$ cat config.mk
export PLATFORM = asap7
export DESIGN_NAME = vga_ring_engine_flat
export DESIGN_NICKNAME = d
export VERILOG_FILES = /design/src/rtl/vga_ring_pkg.sv /design/src/rtl/vga_ring_engine_if.sv /design/src/rtl/vga_ring_center.sv /design/src/rtl/vga_ring_engine.sv /design/src/flat_wrapper.sv
export SDC_FILE = /design/constraint.sdc
export NUM_CORES = 1
export LEC_CHECK = 0
export ABC_AREA = 1
export ABC_CLOCK_PERIOD_IN_PS = 1310
export BUFFER_PORTS_ARGS = -buffer_cell BUFx2_ASAP7_75t_R
export CAP_MARGIN = 10
export CORE_ASPECT_RATIO = 1.2
export CORE_MARGIN = 1.2
export CORE_UTILIZATION = 50
export CORNER = BC
export DETAILED_ROUTE_END_ITERATION = 16
export PLACE_DENSITY_LB_ADDON = 0.15
export SYNTH_ARGS = -nofsm -noshare
export SYNTH_HDL_FRONTEND = slang
export SYNTH_SLANG_ARGS = --single-unit
$ cat constraint.sdc
# times in ps, capacitances in fF
create_clock -name clk -period 1310 [get_ports clk]
set_input_delay 65.5 -clock clk [delete_from_list [all_inputs] [get_ports clk]]
set_output_delay 65.5 -clock clk [all_outputs]
set_load 2 [all_outputs]
$ cat src/rtl/vga_ring_pkg.sv
// Shared types and constants for the concentric-pattern VGA engine.
// Imported by the engine top and its centre-bounce sub-module.
package vga_ring_pkg;

    // Pattern metric selected per frame
    typedef enum logic [1:0] {
        MODE_RINGS   = 2'd0,
        MODE_DIAMOND = 2'd1,
        MODE_SQUARE  = 2'd2,
        MODE_XOR     = 2'd3
    } mode_e;

    // Mode-control FSM states
    typedef enum logic {
        ST_MANUAL = 1'b0,
        ST_AUTO   = 1'b1
    } state_e;

    // Cycles from hpos/vpos input to registered colour output
    localparam int PIPE_LAT = 2;

endpackage

$ cat src/rtl/vga_ring_engine_if.sv
// Video stream interface between the hvsync generator (master) and the
// ring engine (slave): timing in, colour plus delayed syncs out.
interface vga_ring_engine_if #(
    parameter int COLOR_BITS = 2
);
    logic [9:0]            hpos;
    logic [9:0]            vpos;
    logic                  display_on;
    logic                  hsync_in;
    logic                  vsync_in;
    logic [COLOR_BITS-1:0] r;
    logic [COLOR_BITS-1:0] g;
    logic [COLOR_BITS-1:0] b;
    logic                  hsync_out;
    logic                  vsync_out;
    logic                  frame_tick;

    modport master (
        output hpos, vpos, display_on, hsync_in, vsync_in,
        input  r, g, b, hsync_out, vsync_out, frame_tick
    );

    modport slave (
        input  hpos, vpos, display_on, hsync_in, vsync_in,
        output r, g, b, hsync_out, vsync_out, frame_tick
    );
endinterface

$ cat src/rtl/vga_ring_center.sv
// Bouncing ring centre: moves BOUNCE_STEP pixels per axis on each step,
// clamping at MARGIN from every edge and reversing direction there.
// Exposes the next-state centre so a frame-start pixel already sees the
// position that holds for the rest of that frame.
module vga_ring_center #(
    parameter int H_ACTIVE    = 640,
    parameter int V_ACTIVE    = 480,
    parameter int MARGIN      = 64,
    parameter int BOUNCE_STEP = 1
) (
    input  logic       clk,
    input  logic       rst_n,
    input  logic       step_i,
    output logic [9:0] cx_nxt_o,
    output logic [9:0] cy_nxt_o
);
    localparam logic signed [11:0] STEP = 12'(BOUNCE_STEP);
    localparam logic signed [11:0] X_LO = 12'(MARGIN);
    localparam logic signed [11:0] X_HI = 12'(H_ACTIVE - MARGIN);
    localparam logic signed [11:0] Y_LO = 12'(MARGIN);
    localparam logic signed [11:0] Y_HI = 12'(V_ACTIVE - MARGIN);

    logic [9:0] cx_q, cy_q, cx_d, cy_d;
    logic       vx_neg_q, vy_neg_q, vx_neg_d, vy_neg_d;

    // One axis of motion: returns {negative_velocity, position}
    function automatic logic [10:0] bounce_axis(
        input logic [9:0]         pos,
        input logic               neg,
        input logic signed [11:0] lo,
        input logic signed [11:0] hi
    );
        logic signed [11:0] sum;
        sum = neg ? ($signed({2'b00, pos}) - STEP) : ($signed({2'b00, pos}) + STEP);
        if (sum >= hi)      return {~neg, 10'(hi)};
        else if (sum <= lo) return {~neg, 10'(lo)};
        else                return {neg, 10'(sum)};
    endfunction

    // Next centre: move on a step, otherwise hold position and heading
    always_comb begin
        // NOTE: every output gets a default first so no path leaves a latch.
        {vx_neg_d, cx_d} = {vx_neg_q, cx_q};
        {vy_neg_d, cy_d} = {vy_neg_q, cy_q};
        if (step_i) begin
            {vx_neg_d, cx_d} = bounce_axis(cx_q, vx_neg_q, X_LO, X_HI);
            {vy_neg_d, cy_d} = bounce_axis(cy_q, vy_neg_q, Y_LO, Y_HI);
        end
    end

    // Centre and velocity registers; reset to screen middle, moving +x/+y
    always_ff @(posedge clk or negedge rst_n) begin
        if (!rst_n) begin
            cx_q     <= 10'(H_ACTIVE / 2);
            cy_q     <= 10'(V_ACTIVE / 2);
            vx_neg_q <= 1'b0;
            vy_neg_q <= 1'b0;
        end else begin
            cx_q     <= cx_d;
            cy_q     <= cy_d;
            vx_neg_q <= vx_neg_d;
            vy_neg_q <= vy_neg_d;
        end
    end

    assign cx_nxt_o = cx_d;
    assign cy_nxt_o = cy_d;

endmodule

$ cat src/rtl/vga_ring_engine.sv
// Animated concentric-pattern pixel generator (RGB222 by default).
// Sits between the hvsync generator and the pin mapping; colour and syncs
// leave together PIPE_LAT cycles after hpos/vpos arrive. Frame-rate
// controls are sampled at hpos==0 && vpos==0 so a frame never tears.
// Optional build macro VGA_RING_DITHER_EN adds a 2x2 ordered dither.
module vga_ring_engine
    import vga_ring_pkg::*;
#(
    parameter int H_ACTIVE     = 640,
    parameter int V_ACTIVE     = 480,
    parameter int COLOR_BITS   = 2,
    parameter int CYCLE_FRAMES = 256,
    parameter int MARGIN       = 64,
    parameter int BOUNCE_STEP  = 1
) (
    input  logic                    clk,
    input  logic                    rst_n,
    vga_ring_engine_if.slave        vid,
    input  logic [2:0]              speed,
    input  logic                    direction,
    input  logic [1:0]              mode_sel,
    input  logic                    auto_cycle,
    input  logic                    bounce_en
);
    localparam int CNT_W = (CYCLE_FRAMES > 2) ? $clog2(CYCLE_FRAMES) : 1;
    localparam logic [CNT_W-1:0] CNT_LAST = CNT_W'(CYCLE_FRAMES - 1);

    logic frame_start;
    assign frame_start = (vid.hpos == 10'd0) && (vid.vpos == 10'd0);

    // ---------------- frame-rate state ----------------
    logic [9:0]       cx_d, cy_d;
    logic [9:0]       phase_q, phase_d;
    logic             frame_tick_q;
    state_e           state_q;
    mode_e            mode_q;
    logic [CNT_W-1:0] cnt_q;

    vga_ring_center #(
        .H_ACTIVE    (H_ACTIVE),
        .V_ACTIVE    (V_ACTIVE),
        .MARGIN      (MARGIN),
        .BOUNCE_STEP (BOUNCE_STEP)
    ) u_center (
        .clk      (clk),
        .rst_n    (rst_n),
        .step_i   (frame_start && bounce_en),
        .cx_nxt_o (cx_d),
        .cy_nxt_o (cy_d)
    );

    // Phase advances by +/-speed once per frame, wrapping naturally
    always_comb begin
        phase_d = phase_q;
        if (frame_start)
            phase_d = direction ? (phase_q - {7'd0, speed}) : (phase_q + {7'd0, speed});
    end

    // Phase and frame-start pulse registers
    always_ff @(posedge clk or negedge rst_n) begin
        if (!rst_n) begin
            phase_q      <= '0;
            frame_tick_q <= 1'b0;
        end else begin
            // NOTE: state registers use non-blocking assignment so every
            // always_ff samples the pre-edge values of the others.
            phase_q      <= phase_d;
            frame_tick_q <= frame_start;
        end
    end

    // Mode FSM: manual follows mode_sel, auto steps every CYCLE_FRAMES frames
    always_ff @(posedge clk or negedge rst_n) begin
        if (!rst_n) begin
            state_q <= ST_MANUAL;
            mode_q  <= MODE_RINGS;
            cnt_q   <= '0;
        end else if (frame_start) begin
            case (state_q)
                ST_MANUAL: begin
                    mode_q <= mode_e'(mode_sel);
                    cnt_q  <= '0;
                    if (auto_cycle) state_q <= ST_AUTO;
                end
                ST_AUTO: begin
                    if (!auto_cycle) begin
                        state_q <= ST_MANUAL;
                        mode_q  <= mode_e'(mode_sel);
                        cnt_q   <= '0;
                    end else if (cnt_q == CNT_LAST) begin
                        mode_q <= mode_e'(mode_q + 2'd1);
                        cnt_q  <= '0;
                    end else begin
                        cnt_q <= cnt_q + 1'b1;
                    end
                end
                default: state_q <= ST_MANUAL;
            endcase
        end
    end

    // ---------------- pixel pipeline ----------------
    logic [PIPE_LAT-1:0] hs_q, vs_q, de_q;

    // Sync and display-enable delay line matching the colour latency
    always_ff @(posedge clk or negedge rst_n) begin
        if (!rst_n) begin
            hs_q <= '1;
            vs_q <= '1;
            de_q <= '0;
        end else begin
            hs_q <= {hs_q[PIPE_LAT-2:0], vid.hsync_in};
            vs_q <= {vs_q[PIPE_LAT-2:0], vid.vsync_in};
            de_q <= {de_q[PIPE_LAT-2:0], vid.display_on};
        end
    end

    // Stage 1: signed offsets from the centre and their magnitudes
    logic signed [10:0] dx, dy;
    logic [9:0]         adx, ady;
    logic [9:0]         adx_q, ady_q, axy_q;
    assign dx  = $signed({1'b0, vid.hpos}) - $signed({1'b0, cx_d});
    assign dy  = $signed({1'b0, vid.vpos}) - $signed({1'b0, cy_d});
    assign adx = dx[10] ? 10'(-dx) : dx[9:0];
    assign ady = dy[10] ? 10'(-dy) : dy[9:0];

`ifdef VGA_RING_DITHER_EN
    logic h0_q, v0_q;
`endif

    // Stage-1 registers
    always_ff @(posedge clk or negedge rst_n) begin
        if (!rst_n) begin
            adx_q <= '0;
            ady_q <= '0;
            axy_q <= '0;
`ifdef VGA_RING_DITHER_EN
            h0_q  <= 1'b0;
            v0_q  <= 1'b0;
`endif
        end else begin
            adx_q <= adx;
            ady_q <= ady;
            axy_q <= adx ^ ady;
`ifdef VGA_RING_DITHER_EN
            h0_q  <= vid.hpos[0];
            v0_q  <= vid.vpos[0];
`endif
        end
    end

    // Stage 2: metric, saturation, phase offset (and optional dither)
    logic [9:0]  mx, mn, d;
    logic [10:0] dsum;
    logic [7:0]  a, a_out;
`ifdef VGA_RING_DITHER_EN
    logic [8:0]  a_dith;
`endif
    always_comb begin
        mx = (adx_q > ady_q) ? adx_q : ady_q;
        mn = (adx_q > ady_q) ? ady_q : adx_q;
        case (mode_q)
            MODE_RINGS:   dsum = {1'b0, mx} + {2'b00, mn[9:1]};
            MODE_DIAMOND: dsum = {1'b0, adx_q} + {1'b0, ady_q};
            MODE_SQUARE:  dsum = {1'b0, mx};
            default:      dsum = {1'b0, axy_q};
        endcase
        d = dsum[10] ? 10'h3FF : dsum[9:0];
        a = d[7:0] + phase_q[7:0];
`ifdef VGA_RING_DITHER_EN
        a_dith = {1'b0, a} + {5'd0, h0_q ^ v0_q, v0_q, 2'b00};
        a_out  = a_dith[8] ? 8'hFF : a_dith[7:0];
`else
        a_out  = a;
`endif
    end

    // Low bits that the colour slices never look at
    logic unused_bits;
    assign unused_bits = ^{mn[0], d[9:8], phase_q[9:8], a_out[3:0]};

    logic [COLOR_BITS-1:0] r_q, g_q, b_q;

    // Colour registers, blanked outside active video
    always_ff @(posedge clk or negedge rst_n) begin
        if (!rst_n) begin
            r_q <= '0;
            g_q <= '0;
            b_q <= '0;
        end else if (de_q[PIPE_LAT-2]) begin
            r_q <= a_out[5 -: COLOR_BITS];
            g_q <= a_out[6 -: COLOR_BITS];
            b_q <= a_out[7 -: COLOR_BITS];
        end else begin
            r_q <= '0;
            g_q <= '0;
            b_q <= '0;
        end
    end

    assign vid.r          = r_q;
    assign vid.g          = g_q;
    assign vid.b          = b_q;
    assign vid.hsync_out  = hs_q[PIPE_LAT-1];
    assign vid.vsync_out  = vs_q[PIPE_LAT-1];
    assign vid.frame_tick = frame_tick_q;

endmodule

$ cat src/flat_wrapper.sv
// flat-port wrapper written by rule: the top's interface ports become plain ports
module vga_ring_engine_flat import vga_ring_pkg::*;
#(
    parameter int H_ACTIVE     = 640,
    parameter int V_ACTIVE     = 480,
    parameter int COLOR_BITS   = 2,
    parameter int CYCLE_FRAMES = 256,
    parameter int MARGIN       = 64,
    parameter int BOUNCE_STEP  = 1
)
  (clk, rst_n, speed, direction, mode_sel, auto_cycle, bounce_en, vid_hpos, vid_vpos, vid_display_on, vid_hsync_in, vid_vsync_in, vid_r, vid_g, vid_b, vid_hsync_out, vid_vsync_out, vid_frame_tick);
  vga_ring_engine_if #(.COLOR_BITS(COLOR_BITS)) vid_i ();
  input  logic clk;
  input  logic rst_n;
  input  logic [2:0] speed;
  input  logic direction;
  input  logic [1:0] mode_sel;
  input  logic auto_cycle;
  input  logic bounce_en;
  input wire logic [$bits(vid_i.hpos)-1:0] vid_hpos;
  input wire logic [$bits(vid_i.vpos)-1:0] vid_vpos;
  input wire logic [$bits(vid_i.display_on)-1:0] vid_display_on;
  input wire logic [$bits(vid_i.hsync_in)-1:0] vid_hsync_in;
  input wire logic [$bits(vid_i.vsync_in)-1:0] vid_vsync_in;
  output wire logic [$bits(vid_i.r)-1:0] vid_r;
  output wire logic [$bits(vid_i.g)-1:0] vid_g;
  output wire logic [$bits(vid_i.b)-1:0] vid_b;
  output wire logic [$bits(vid_i.hsync_out)-1:0] vid_hsync_out;
  output wire logic [$bits(vid_i.vsync_out)-1:0] vid_vsync_out;
  output wire logic [$bits(vid_i.frame_tick)-1:0] vid_frame_tick;
  assign vid_i.hpos = vid_hpos;
  assign vid_i.vpos = vid_vpos;
  assign vid_i.display_on = vid_display_on;
  assign vid_i.hsync_in = vid_hsync_in;
  assign vid_i.vsync_in = vid_vsync_in;
  assign vid_r = vid_i.r;
  assign vid_g = vid_i.g;
  assign vid_b = vid_i.b;
  assign vid_hsync_out = vid_i.hsync_out;
  assign vid_vsync_out = vid_i.vsync_out;
  assign vid_frame_tick = vid_i.frame_tick;
  vga_ring_engine #(.H_ACTIVE(H_ACTIVE), .V_ACTIVE(V_ACTIVE), .COLOR_BITS(COLOR_BITS), .CYCLE_FRAMES(CYCLE_FRAMES), .MARGIN(MARGIN), .BOUNCE_STEP(BOUNCE_STEP)) u_core (.clk(clk), .rst_n(rst_n), .vid(vid_i), .speed(speed), .direction(direction), .mode_sel(mode_sel), .auto_cycle(auto_cycle), .bounce_en(bounce_en));
endmodule
# After elaboration in Yosys (flattened, before gate mapping)
# Index checks and enable logic that the tools add are counted.
# op_classes
n_bitwise	4
magnitude_cmp	5
n_addsub	15
n_eq_ne	4
n_reduce_logical	10
muxes	25
# op_table
operator	count
10-bit 2-to-1 mux	7
11-bit 2-to-1 mux	4
11-bit case mux with 3 select lines	1
12-bit by 8-bit <= comparator with 1-bit output, second input constant	2
12-bit 2-to-1 mux	2
8-bit 2-to-1 mux	3
10-bit by 1-bit adder with 11-bit output, second input constant	2
10-bit by 1-bit subtractor with 11-bit output, second input constant	2
10-bit by 10-bit subtractor with 11-bit output	2
10-bit zero test	2
10-bit negation	2
8-bit case mux with 2 select lines	1
12-bit by 10-bit greater-or-equal comparator with 1-bit output, second input constant	1
12-bit by 11-bit greater-or-equal comparator with 1-bit output, second input constant	1
10-bit by 10-bit adder with 11-bit output	1
10-bit by 9-bit adder with 11-bit output	1
10-bit by 3-bit adder with 10-bit output	1
10-bit > comparator	1
2-bit 2-to-1 mux	5
10-bit by 3-bit subtractor with 10-bit output	1
10-bit XOR	1
8-bit by 1-bit adder with 8-bit output, second input constant	1
8-bit adder	1
8-bit == test, second input constant	1
other kinds (11)	17
# totals
input_bits	33
out_inout_bits	9
elab_cells	81
regBits	85

# Depth between registers and ports, before layout
# Gate-level depths: netlist (run 1).
# depth
word_depth	10
mapped_depth	27

# Cells and area by module
# Synthesis (run 1) repeated with hierarchy kept, for this count alone.
# hier_totals
hier_cells	1013
area_unflattened_um2	123.799
# modules_own_cells
mod	seq_area_each_um2	cells_each	n_inst	area_each_um2
vga_ring_engine	21.608	729	1	89.055
vga_ring_center	8.340	284	1	34.744

# Worst setup path before layout (run 1)
# No wires, ideal clock.
# synth_timing
path_type	flip-flop to flip-flop
startpoint	reg u_core.u_center.cx_q[4]
endpoint	reg u_core.axy_q[7]
t_required_ps	1295.3
path_buffers	0
slack_ps	851.5
setup_ps	14.7
period_less_slack_ps	458.5
arrival_time_ps	443.8
stages_incl_launch_ff	25
cell_sequence	DFFASRHQNx1 INVx2 NAND2x1 NOR2x2 NAND2x2 NOR2x1 OAI21x1 NAND2x2 INVx2 NAND2x1 NOR2x1 NAND2x2 NAND3x2 AOI21x1 NAND2x1 FAx1 INVx1 NAND3x1 AOI21x1 NAND2x1 AOI21x1 OAI21x1 OAI21x1 XOR2x2 XOR2x2
# synth_between
elab_chain_cells	10
# synth_rtl
item	line	text
start, declared	vga_ring_center.sv:23	logic [9:0] cx_q, cy_q, cx_d, cy_d;
start signal, assigned	vga_ring_center.sv:54	cx_q <= 10'(H_ACTIVE / 2);
10-bit by 1-bit adder with 11-bit output or 10-bit by 1-bit subtractor with 11-bit output (tied branches)	vga_ring_center.sv:34	sum = neg ? ($signed({2'b00, pos}) - STEP) : ($signed({2'b00, pos}) + STEP);
12-bit 2-to-1 mux (*)	vga_ring_center.sv:34	
12-bit by 8-bit <= comparator with 1-bit output	vga_ring_center.sv:36	else if (sum <= lo) return {~neg, 10'(lo)};
11-bit 2-to-1 mux	vga_ring_center.sv:36	
11-bit 2-to-1 mux (*)	vga_ring_center.sv:35	if (sum >= hi) return {~neg, 10'(hi)};
10-bit 2-to-1 mux (*)	vga_ring_center.sv:45	if (step_i) begin
net u_core.cx_d[0]	vga_ring_engine.sv:32	logic [9:0] cx_d, cy_d;
10-bit by 10-bit subtractor with 11-bit output (*)	vga_ring_engine.sv:122	assign dx = $signed({1'b0, vid.hpos}) - $signed({1'b0, cx_d});
10-bit negation	vga_ring_engine.sv:124	assign adx = dx[10] ? 10'(-dx) : dx[9:0];
10-bit 2-to-1 mux (*)	vga_ring_engine.sv:124	
10-bit XOR (*)	vga_ring_engine.sv:144	axy_q <= adx ^ ady;
end signal, assigned	vga_ring_engine.sv:144	
end, declared	vga_ring_engine.sv:121	logic [9:0] adx_q, ady_q, axy_q;
# Mark *: on every way through the listed nets, which the timed path passes. The rest lies on a longest branch. The select of a mux whose other input is x is not followed.
# A chain may end at the register's enable or synchronous reset.

# Worst setup path in the final report (run 1)
# layout_timing
startpoint	reg u_core.adx_q[7]
endpoint	reg u_core.b_q[0] (netlist: u_core.vid.b[0])
# layout_between
elab_chain_cells	7
# layout_rtl
item	line	text
start, declared	vga_ring_engine.sv:121	
start signal, assigned	vga_ring_engine.sv:134	adx_q <= '0;
start signal, assigned	vga_ring_engine.sv:142	adx_q <= adx;
10-bit > comparator	vga_ring_engine.sv:160, vga_ring_engine.sv:161	
10-bit 2-to-1 mux, on equally long branches	vga_ring_engine.sv:160, vga_ring_engine.sv:161	
10-bit by 9-bit adder with 11-bit output	vga_ring_engine.sv:163	MODE_RINGS: dsum = {1'b0, mx} + {2'b00, mn[9:1]};
11-bit case mux with 3 select lines (*)	vga_ring_engine.sv:162	case (mode_q)
8-bit 2-to-1 mux (*)	vga_ring_engine.sv:168	d = dsum[10] ? 10'h3FF : dsum[9:0];
8-bit adder (*)	vga_ring_engine.sv:169	a = d[7:0] + phase_q[7:0];
2-bit 2-to-1 mux (*)	vga_ring_engine.sv:190	end else if (de_q[PIPE_LAT-2]) begin
end signal, assigned	vga_ring_engine.sv:193	b_q <= a_out[7 -: COLOR_BITS];
end, declared	vga_ring_engine.sv:182	logic [COLOR_BITS-1:0] r_q, g_q, b_q;
# Mark *: on every way between the ends. The rest lies on a longest branch, timed or not.

==> run_results.csv, run 1 <==
group,metric,value,unit
clock_network,cts_repair_resize_count,0,
status,status,"finished, final reports clean",
floorplan,rows,66,
timing,hold_viol_final,0,
synth,yosysMostFrequentCell,"INVx1",
routing,vias_per_cell,6.31,
global_route,grt_pass1_wl,3960,microns
setup_path,critPathMaxStageDelay,85,ps
layout,diodes,0,
clock_network,cts_buffers,9,
synth,synth-seq-cells,79,
floorplan,start_util,0.512,
layout,drive_above_1_share,0.215,
synth,syn_inst,1176,
timing,rsz0062_at_grt,"false",
routing,m2Wirelength,878,microns
clock_network,cts-root-buf,"BUFx4",
routing,finalWirelength,2370,microns
routing,wl_m4,102,microns
synth,ys_async_sr_fraction,1.00,
setup_path,critical_path.max_fanout,24,
power_and_ir_drop,leakage,90.6,nW
layout,fin_nets,1316,
clock_network,clock_latency,49,ps
power_and_ir_drop,p_per_area,3730,nW/um^2
timing,finalClockSkew,3.56,ps
routing,wl_per_cell,1.68,microns
timing,fin_crit,561,ps
clock_network,cts_max_level,3,
routing,ant_nets,0,
clock_network,cts_setup_buffers,0,
timing,slew_violations,0,
synth,synth_top_area_share,0.218,
timing,tns,0,ps
placed_design,gp_congestion,0.546,
timing,slew_headroom,0.382,
routing,first_iter_violations,106,
synth,synth_top_cell_by_area,"DFFASRHQNx1",
routing,drc_errors,0,
placed_design,place_inst,1393,
setup_path,setup.worst_path.start_class,"flip-flop",
routing,dr.pass1.iters,4,
clock_network,clock-sinks,79,
timing,tightest_slew,198,ps
clock_network,cts.clk_slew.worst_paths,20,ps
power_and_ir_drop,ir_worst_vdd,2.24,mV
synth,synthTopCellsByArea,"DFFASRHQNx1, NAND2x1, NOR2x1",
synth,ys_dominant_reg_cell,"DFFASRHQNx1",
setup_path,worstSetupEndpointType,"flip-flop",
setup_path,crit_type,"flip-flop to flip-flop",
synth,ys_seq_area_frac,0.218,
layout,final_cells,1409,
clock_network,clockBufferDepth,2,
floorplan,die_w,17.5,microns
floorplan,ios,42,
synth,yosys_warnings,1,
job,drv_cap,0,
floorplan,dieArea,361,sq um
floorplan,die_h,20.6,microns
setup_path,cpMaxStageDelayCell,"OAI21x1",
synth,synth.avg_cell_area,0.117,sq um
timing,hold-worst-slack,12.7,ps
placed_design,io_buffers,41,
synth,yosysUniqueCellTypes,41,
placed_design,dp_hpwl,2060,microns
timing,period_share,0.429,
routing,route.m3.wl,1350,microns
synth,netlist_area,137,sq um
min_path,min_path_type,"input pin to flip-flop",
global_route,overflow,0,
routing,top_layer_used,"M5",
clock_network,ctsHoldBuffers,0,
layout,syn2layout_area_growth,6.53,%
floorplan,core-area,268,sq um
global_route,grt_usage,0.0827,
clock_network,cts_tree,"done",
timing,finalSetupViolCount,0,
setup_path,required,1346,ps
global_route,grt_max_degree,52,
global_route,grt_pass1_vias,8435,
setup_path,critPathMostFrequentCell,"NAND2x1",
synth,yosys-top-cells-count,"INVx1, NAND2x1, NOR2x1",
setup_path,crit_path_cell_trace,"XNOR2x1 -> NAND2x1 -> NOR2x2 -> NAND2x2 -> NOR2x2 -> OAI21x1 -> NAND2x1 -> NAND2x1 -> XOR2x2 -> NAND3x1 -> NOR2x1 -> INVx1 -> AOI21x1 -> NOR2x1 -> NAND2x1 -> NAND2x1 -> NAND2x2 -> INVx1 -> NAND2x1 -> NOR2x1 -> OAI21x1 -> OAI21x1 -> NOR2x1",
timing,max_freq,1780,MHz
setup_path,critPathArrivalTime,597,ps
power_and_ir_drop,power,0.547,mW
routing,vias,8892,
## final cells by class
cell class                      count  area (sq um)
Multi-Input combinational cell    851          94.7
Tie cell                           79          3.46
Tap cell                          132          3.85
Clock buffer                       13          1.57
Timing Repair Buffer               43          3.31
Fill cell                        1559           122
Sequential cell                    79          29.9
Clock inverter                      3         0.277
Inverter                          209          9.33
## metrics by stage
stage               utilization  cell area (sq um)  worst slack, ps
floorplan                     -                141              852
global placement          0.538                144              745
detailed placement        0.538                145              738
CTS                       0.545                146              749
global route              0.545                146              725
finish                    0.545                146              749
## metal layers
layer  track usage  vias to the layer above
M5          0.0154                        0
M3           0.192                      211
M4          0.0155                       30
M1               -                     3724
M7               0                        -
M2           0.172                     4927
M6               0                        0
## flip-flops by register name, summed over array words and instances, names as in the netlist, 8 cells and up
| register | cells |
|---|---|
| u_core.axy_q | 8 |
| u_core.ady_q | 10 |
| u_core.phase_q | 8 |
| u_core.adx_q | 10 |
| u_core.u_center.cx_q | 10 |
| u_core.cnt_q | 8 |
| u_core.u_center.cy_q | 10 |
## cell usage in the layout, fill, tap and decap left out, types with 6 or more instances in the layout
cell	n
INVx1	197
NAND2x1	192
NOR2x1	144
OAI21x1	85
DFFASRHQNx1	79
TIEHIx1	79
AOI21x1	77
XOR2x2	68
AO21x1	45
BUFx2	42
AND2x2	39
NAND3x1	33
AND3x1	27
NAND2x2	22
XNOR2x2	22
NOR2x2	14
OA21x2	13
INVx2	11
FAx1	11
OR2x2	10
BUFx4	9
NOR3x1	8
AND4x1	6
## worst max-delay path, delay by kind of cell (launching register included)
| family | cells | cell delay [ps] |
|---|---|---|
| xor gates and xnor gates | 2 | 63 |
| and+or+nand+nor | 15 | 262 |
| DFF | 1 | 67 |
| buffers and inverters | 2 | 18 |
| AOI/OAI and AO/OA | 4 | 124 |
## cell families after synthesis
group	synth area share
xor gates and xnor gates	0.111
adders and majority gates	0.0202
AOI/OAI and AO/OA	0.196
and+or+nand+nor	0.361
buffers and inverters	0.0929
other	0.000318
DFF	0.218
## power breakdown
part           switching [mW]  internal, mW  total (mW)
Sequential            0.00930        0.0828      0.0921
Clock                  0.0336        0.0309      0.0644
Combinational           0.233         0.157       0.390
Total                   0.275         0.271       0.547
## worst paths after layout
path | start | to | slack [ps] | cells after the start
worst max-delay path | u_core.adx_q[7]$_DFF_PN0_ | u_core.vid.b[0]$_DFF_PN0_ | 749 | 23
worst min-delay path | vid_hsync_in | u_core.hs_q[0]$_DFF_PN1_ | 13 | 1
worst max register to register | u_core.adx_q[7]$_DFF_PN0_ | u_core.vid.b[0]$_DFF_PN0_ | 749 | 23
worst min register to register | u_core.vs_q[0]$_DFF_PN1_ | u_core.vs_q[1]$_DFF_PN1_ | 31 | 1
max in group asynchronous | rst_n | u_core.u_center.cy_q[4]$_DFF_PN1_ | 1157 | 2
min in group asynchronous | rst_n | u_core.vid.b[1]$_DFF_PN0_ | 33 | 1
No activity file was read; power rests on OpenSTA's default activity.
==> run 2, diff against run 1 <==
- ABC_AREA: 1 -> 0
- ABC_CLOCK_PERIOD_IN_PS: 1310 -> 575
- clock period: 1310 -> 575 ps (I/O delays scaled with it)
==> run 2 against run 1 <==
  * Setup slack lost 700 ps
  * Synthesized area down 6.7%
  * Power increased by 51%
  * Synthesized cell count fell by 15%
  * Clock power is 110% higher
  * Final cell count decreased by 14%
  * Global-route usage rose by 0.84 points
  * Largest power group unchanged
  * Maximum frequency increased by 7.3%
  * Clock skew increased by 1.3 ps
==> run_results.csv, run 2 <==
group,metric,value,unit
status,status,"finished, final reports clean",
routing,drc_errors,0,
clock_network,clockBufferDepth,2,
placed_design,dp_hpwl,2020,microns
routing,dr.pass1.iters,4,
timing,max_freq,1910,MHz
timing,period_share,0.910,
layout,final_util,0.544,
global_route,grt_pass1_vias,8377,
power_and_ir_drop,power,0.824,mW
routing,vias_per_cell,7.47,
synth,ys_async_sr_fraction,1.00,
clock_network,cts_repair_resize_count,0,
timing,finalClockSkew,4.86,ps
synth,yosys_warnings,1,
power_and_ir_drop,clkPwrFrac,0.165,
setup_path,worstSetupEndpointType,"flip-flop",
routing,finalWirelength,2530,microns
routing,ant_nets,0,
placed_design,io_buffers,41,
clock_network,cts_setup_buffers,0,
placed_design,pre_cts_ws,60.7,ps
timing,rsz0062_at_grt,"false",
power_and_ir_drop,leakage,85.9,nW
clock_network,cts-root-buf,"BUFx4",
synth,synth.avg_cell_area,0.129,sq um
power_and_ir_drop,power_frac_seq,0.261,
setup_path,r2r_cells,18,
timing,slew_violations,0,
floorplan,dieArea,339,sq um
synth,synth_top_cell_by_area,"DFFASRHQNx1",
setup_path,critPathArrivalTime,559,ps
layout,final_common_cell,"INVx1",
floorplan,die_w,17.0,microns
synth,ys_dominant_reg_cell,"DFFASRHQNx1",
layout,regArea,29.9,sq um
floorplan,die_h,19.9,microns
layout,fillers,1407,
placed_design,gp_congestion,0.542,
job,drv_cap,0,
setup_path,crit_type,"flip-flop to flip-flop",
floorplan,start_util,0.511,
clock_network,ctsHoldBuffers,10,
layout,drive_above_1_share,0.370,
setup_path,required,611,ps
placed_design,post_dp_cell_area,134,sq um
timing,tns,0,ps
layout,fin_nets,1128,
layout,most-common-layout-cells,"INVx1, DFFASRHQNx1, TIEHIx1",
synth,yosysUniqueCellTypes,51,
power_and_ir_drop,power_switching,0.332,mW
power_and_ir_drop,p_int,0.492,mW
routing,first_iter_violations,171,
floorplan,core-area,251,sq um
synth,synthTopCellsByArea,"DFFASRHQNx1, XNOR2x2, AO21x1",
synth,yosysMostFrequentCell,"INVx1",
synth,synth-seq-cells,79,
layout,syn2layout_area_growth,6.45,%
clock_network,clock_latency,50,ps
timing,tightest_slew,190,ps
power_and_ir_drop,p_comb_frac,0.574,
synth,yosys-top-cells-count,"INVx1, DFFASRHQNx1, XNOR2x2",
power_and_ir_drop,ir_worst_vdd,1.99,mV
timing,slew_headroom,0.408,
clock_network,cts_tree,"done",
layout,diodes,0,
global_route,grt_usage,0.0911,
layout,final_area,136,sq um
layout,multi_input_area,88.3,sq um
routing,vias,9091,
global_route,overflow,0,
synth,syn_inst,996,
setup_path,critical_path.max_fanout,13,
routing,wl_per_cell,2.08,microns
floorplan,ios,42,
clock_network,cts_max_level,3,
clock_network,clock-sinks,79,
power_and_ir_drop,p_per_area,6040,nW/um^2
timing,setup_ws,51.6,ps
synth,synth_top_area_share,0.234,
synth,ys_seq_area_frac,0.234,
global_route,grt_pass1_wl,4030,microns
synth,netlist_area,128,sq um
clock_network,cts.clk_slew.worst_paths,20,ps
min_path,min_path_type,"input pin to async pin",
power_and_ir_drop,switching_share,0.403,
global_route,grt_max_degree,43,
timing,finalSetupViolCount,0,
timing,fin_crit,523,ps
floorplan,rows,64,
timing,hold_viol_final,0,
setup_path,setup.worst_path.start_class,"flip-flop",
clock_network,cts_buffers,9,
[run 2: cell types whose count changed in the layout (fill, tap and decap cells not counted), sizes merged, moves of 26 or more]
cell / delta
AOI21: -57
INV: -113
NAND2: -156
NAND3: -26
NOR2: -123
OA21: +39
OAI21: -61
OR3: +49
OR4: +26
XNOR2: +50
XOR2: -40
[run 2: cell families (layout without fill, tap and decap cells)]
logic type,after synthesis,in the layout,synth area share
other,1,79,0.000341
AO/OA/AOI/OAI,260,260,0.250
flip-flops,79,79,0.234
adder cells (fa/ha/maj),29,29,0.0359
XOR/XNOR,105,105,0.132
buffers and inverters,163,178,0.0772
AND/OR/NAND/NOR,359,359,0.271
[run 2: routing by layer]
| layer | wire length, microns | global-route usage | part of all wire | up-vias |
|---|---|---|---|---|
| M7 | 0 | 0 | 0 | - |
| M6 | 0 | 0 | 0 | 0 |
| M5 | 44 | 0.0156 | 0.017 | 0 |
| M4 | 145 | 0.0162 | 0.057 | 37 |
| M3 | 1460 | 0.220 | 0.58 | 333 |
| M2 | 878 | 0.182 | 0.35 | 5180 |
| M1 | - | - | - | 3541 |
[run 2: layout make-up]
type                       instances  area share
inverter                          95      0.0309
tap                              128      0.0274
clock buffer                      12     0.00951
clock inverter                     4     0.00246
tie                               79      0.0253
timing repair buffer              67      0.0379
multi-input combinational        753       0.647
sequential                        79       0.219
[run 2: path summary, 6_finish.rpt]
path	from	to	slack [ps]
worst min register to register	u_core.vs_q[0]$_DFF_PN1_	u_core.vs_q[1]$_DFF_PN1_	31
worst min-delay path	rst_n	u_core.phase_q[5]$_DFFE_PN0P_	3
max in group asynchronous	rst_n	u_core.u_center.cy_q[3]$_DFF_PN0_	468
worst max register to register	u_core.u_center.cy_q[4]$_DFF_PN1_	u_core.ady_q[9]$_DFF_PN0_	52
min in group clk	auto_cycle	u_core.state_q$_DFFE_PN0P_	6
worst max-delay path	u_core.u_center.cy_q[4]$_DFF_PN1_	u_core.ady_q[9]$_DFF_PN0_	52
[run 2: per-stage QoR]
step                      hold WS, ps  cells
after floorplan                  2.96   1074
after global placement           29.9   1191
after detailed placement         29.9   1191
after CTS                        4.00   1217
after global routing             3.34   1217
final                            2.52   1217
[run 2: power by group through the flow]
| stage | Sequential [mW] | Combinational [mW] | Clock [mW] |
|---|---|---|---|
| 5_1_grt | 0.217 | 0.493 | 0.145 |
| 4_1_cts | 0.215 | 0.474 | 0.139 |
| 6_report | 0.215 | 0.473 | 0.136 |
| 3_3_place_gp | 0.220 | 0.470 | 0 |
| 2_1_floorplan | 0.204 | 0.442 | 0 |
| 3_5_place_dp | 0.220 | 0.472 | 0 |
[run 2: worst max-delay path, cell delays in order (launching register included)]
cell,delay (ps)
DFFASRHQNx1,79
AND4x1,33
AND4x2,36
NOR2x1,12
OR3x1,34
AO21x1,24
OR5x1,37
AND2x4,19
FAx1,23
INVx1,14
AND2x2,19
AOI22x1,9
AO22x1,25
OAI21x1,11
OR3x1,24
AOI21x1,30
OR2x2,24
AND5x1,32
XNOR2x1,17
==> run 3, diff against run 2 <==
- CORE_UTILIZATION: 50 -> 45
- PLACE_DENSITY_LB_ADDON: 0.15 -> 0.2
==> run 3 against run 2 <==
  * Maximum frequency is 1.8% higher
  * Setup slack better by 9.4 ps
  * Global-route usage is 0.87 points lower
  * Highest routed layer unchanged
  * Largest power group unchanged
==> run_results.csv, run 3 (synthesized netlist as in run 2, its figures left out) <==
group,metric,value,unit
status,status,"finished, final reports clean",
layout,syn2layout_area_growth,6.90,%
placed_design,io_buffers,41,
routing,dr.pass1.iters,4,
clock_network,clock-sinks,79,
routing,ant_nets,0,
clock_network,cts-root-buf,"BUFx4",
global_route,grt-busiest-layer,"M3",
power_and_ir_drop,switching_share,0.411,
timing,finalSetupViolCount,0,
floorplan,ios,42,
layout,diodes,0,
power_and_ir_drop,power,0.827,mW
clock_network,clock_latency,51,ps
routing,finalWirelength,2540,microns
setup_path,setup.worst_path.start_class,"flip-flop",
setup_path,critPathMaxStageDelay,66,ps
setup_path,worstSetupEndpointType,"flip-flop",
setup_path,critPathArrivalTime,550,ps
floorplan,core-area,277,sq um
layout,most-common-layout-cells,"INVx1, DFFASRHQNx1, TIEHIx1",
global_route,grt_usage,0.0824,
timing,fin_crit,514,ps
routing,vias_per_cell,7.42,
global_route,grt_max_degree,49,
layout,final_common_cell,"INVx1",
timing,max_freq,1950,MHz
routing,drc_errors,0,
clock_network,cts_tree,"done",
routing,m2Wirelength,892,microns
power_and_ir_drop,leakage,86.0,nW
setup_path,crit_path_cell_trace,"INVx1 -> AND5x2 -> OA211x2 -> AO32x1 -> AOI21x1 -> OR3x2 -> OR2x2 -> OAI21x1 -> INVx1 -> FAx1 -> INVx1 -> MAJx2 -> MAJx2 -> AO31x2 -> OA211x2 -> OA22x2 -> AO21x1 -> XOR2x2 -> XOR2x1",
placed_design,dp_hpwl,2040,microns
timing,slew_headroom,0.403,
floorplan,rows,67,
power_and_ir_drop,power_switching,0.340,mW
placed_design,place_inst,1196,
routing,wl_m4,158,microns
timing,tightest_slew,191,ps
setup_path,crit_type,"flip-flop to flip-flop",
global_route,use_m4,0.0147,
setup_path,cpMaxStageDelayCell,"DFFASRHQNx1",
global_route,grt_pass1_vias,8280,
routing,vias,9070,
power_and_ir_drop,p_comb_frac,0.568,
clock_network,cts_repair_resize_count,0,
power_and_ir_drop,p_int,0.487,mW
timing,setup_ws,61.0,ps
power_and_ir_drop,p_per_area,6030,nW/um^2
floorplan,start_util,0.462,
setup_path,critical_path.max_fanout,9,
floorplan,dieArea,372,sq um
clock_network,cts_max_level,3,
clock_network,cts_buffers,9,
placed_design,gp_congestion,0.560,
layout,final_cells,1222,
power_and_ir_drop,clkPwrFrac,0.171,
global_route,overflow,0,
setup_path,required,611,ps
timing,rsz0062_at_grt,"false",
placed_design,pre_cts_ws,71.1,ps
timing,hold_viol_final,0,
timing,slew_violations,0,
routing,route.m3.wl,1450,microns
clock_network,cts_setup_buffers,0,
floorplan,die_w,17.8,microns
layout,drive_above_1_share,0.369,
layout,fin_nets,1127,
power_and_ir_drop,ir_worst_vdd,2.12,mV
job,drv_cap,0,
timing,tns,0,ps
global_route,grt_pass1_wl,4040,microns
min_path,min_path_type,"input pin to flip-flop",
setup_path,critPathMostFrequentCell,"INVx1",
timing,period_share,0.894,
routing,first_iter_violations,225,
global_route,use_m2,0.169,
floorplan,die_h,20.9,microns
power_and_ir_drop,power_frac_seq,0.261,
clock_network,clockBufferDepth,2,
timing,finalClockSkew,4.99,ps
clock_network,cts.clk_slew.worst_paths,23,ps
global_route,grt_use_m3,0.195,
routing,wl_per_cell,2.08,microns
==> run 3: power by group through the flow <==
stage | combinational [mW] | clock, mW | sequential [mW]
3_5_place_dp | 0.469 | 0 | 0.221
2_1_floorplan | 0.442 | 0 | 0.204
6_report | 0.470 | 0.141 | 0.216
4_1_cts | 0.471 | 0.145 | 0.216
3_3_place_gp | 0.467 | 0 | 0.221
5_1_grt | 0.490 | 0.152 | 0.218
==> run 3: worst paths after layout <==
kind	endpoint	from	slack, ps	cells past startpoint
min in group asynchronous	u_core.vid.r[0]$_DFF_PN0_	rst_n	15	1
worst min register to register	u_core.vs_q[1]$_DFF_PN1_	u_core.vs_q[0]$_DFF_PN1_	31	1
worst max register to register	u_core.axy_q[6]$_DFF_PN0_	u_core.u_center.vx_neg_q$_DFFE_PN0P_	61	19
max in group asynchronous	u_core.u_center.cx_q[6]$_DFF_PN1_	rst_n	466	2
worst max-delay path	u_core.axy_q[6]$_DFF_PN0_	u_core.u_center.vx_neg_q$_DFFE_PN0P_	61	19
worst min-delay path	u_core.state_q$_DFFE_PN0P_	auto_cycle	5	3
==> run 3: metal layers <==
metal / vias to the layer above / share of wire
M1: 3541 / -
M2: 5127 / 0.35
M3: 368 / 0.57
M4: 34 / 0.062
M5: 0 / 0.016
M6: 0 / 0
M7: - / 0
==> run 3: cell type report <==
cell class                 count  area (sq um)
timing repair buffer          66          5.09
fill                        1526           140
clock buffer                  10          1.09
sequential                    79          29.9
tie                           79          3.46
clock inverter                 6          1.04
multi-input combinational    753          88.3
inverter                      95          4.21
tap                          134          3.91
==> run 3: timing repair <==
| action | CTS | global route |
|---|---|---|
| hold endpoints to repair | 4 | 0 |
| setup endpoints to repair | 0 | 0 |
| hold buffers | 10 | 0 |
==> run 3: through the flow <==
stage                util  cell area (sq um)  hold WS [ps]
floorplan               -                132          2.96
global placement    0.484                134          30.0
detailed placement  0.484                134          29.9
CTS                 0.494                137          2.46
global route        0.494                137          1.60
finish              0.494                137          4.88
==> run 3: critical path, delay by kind of cell, from the launching register on <==
kind | cells | cell delay (ps)
compound gates | 8 | 162
xor+xnor | 2 | 42
fa+ha+maj | 3 | 65
buf+inv | 3 | 56
flops | 1 | 66
simple gates | 3 | 102
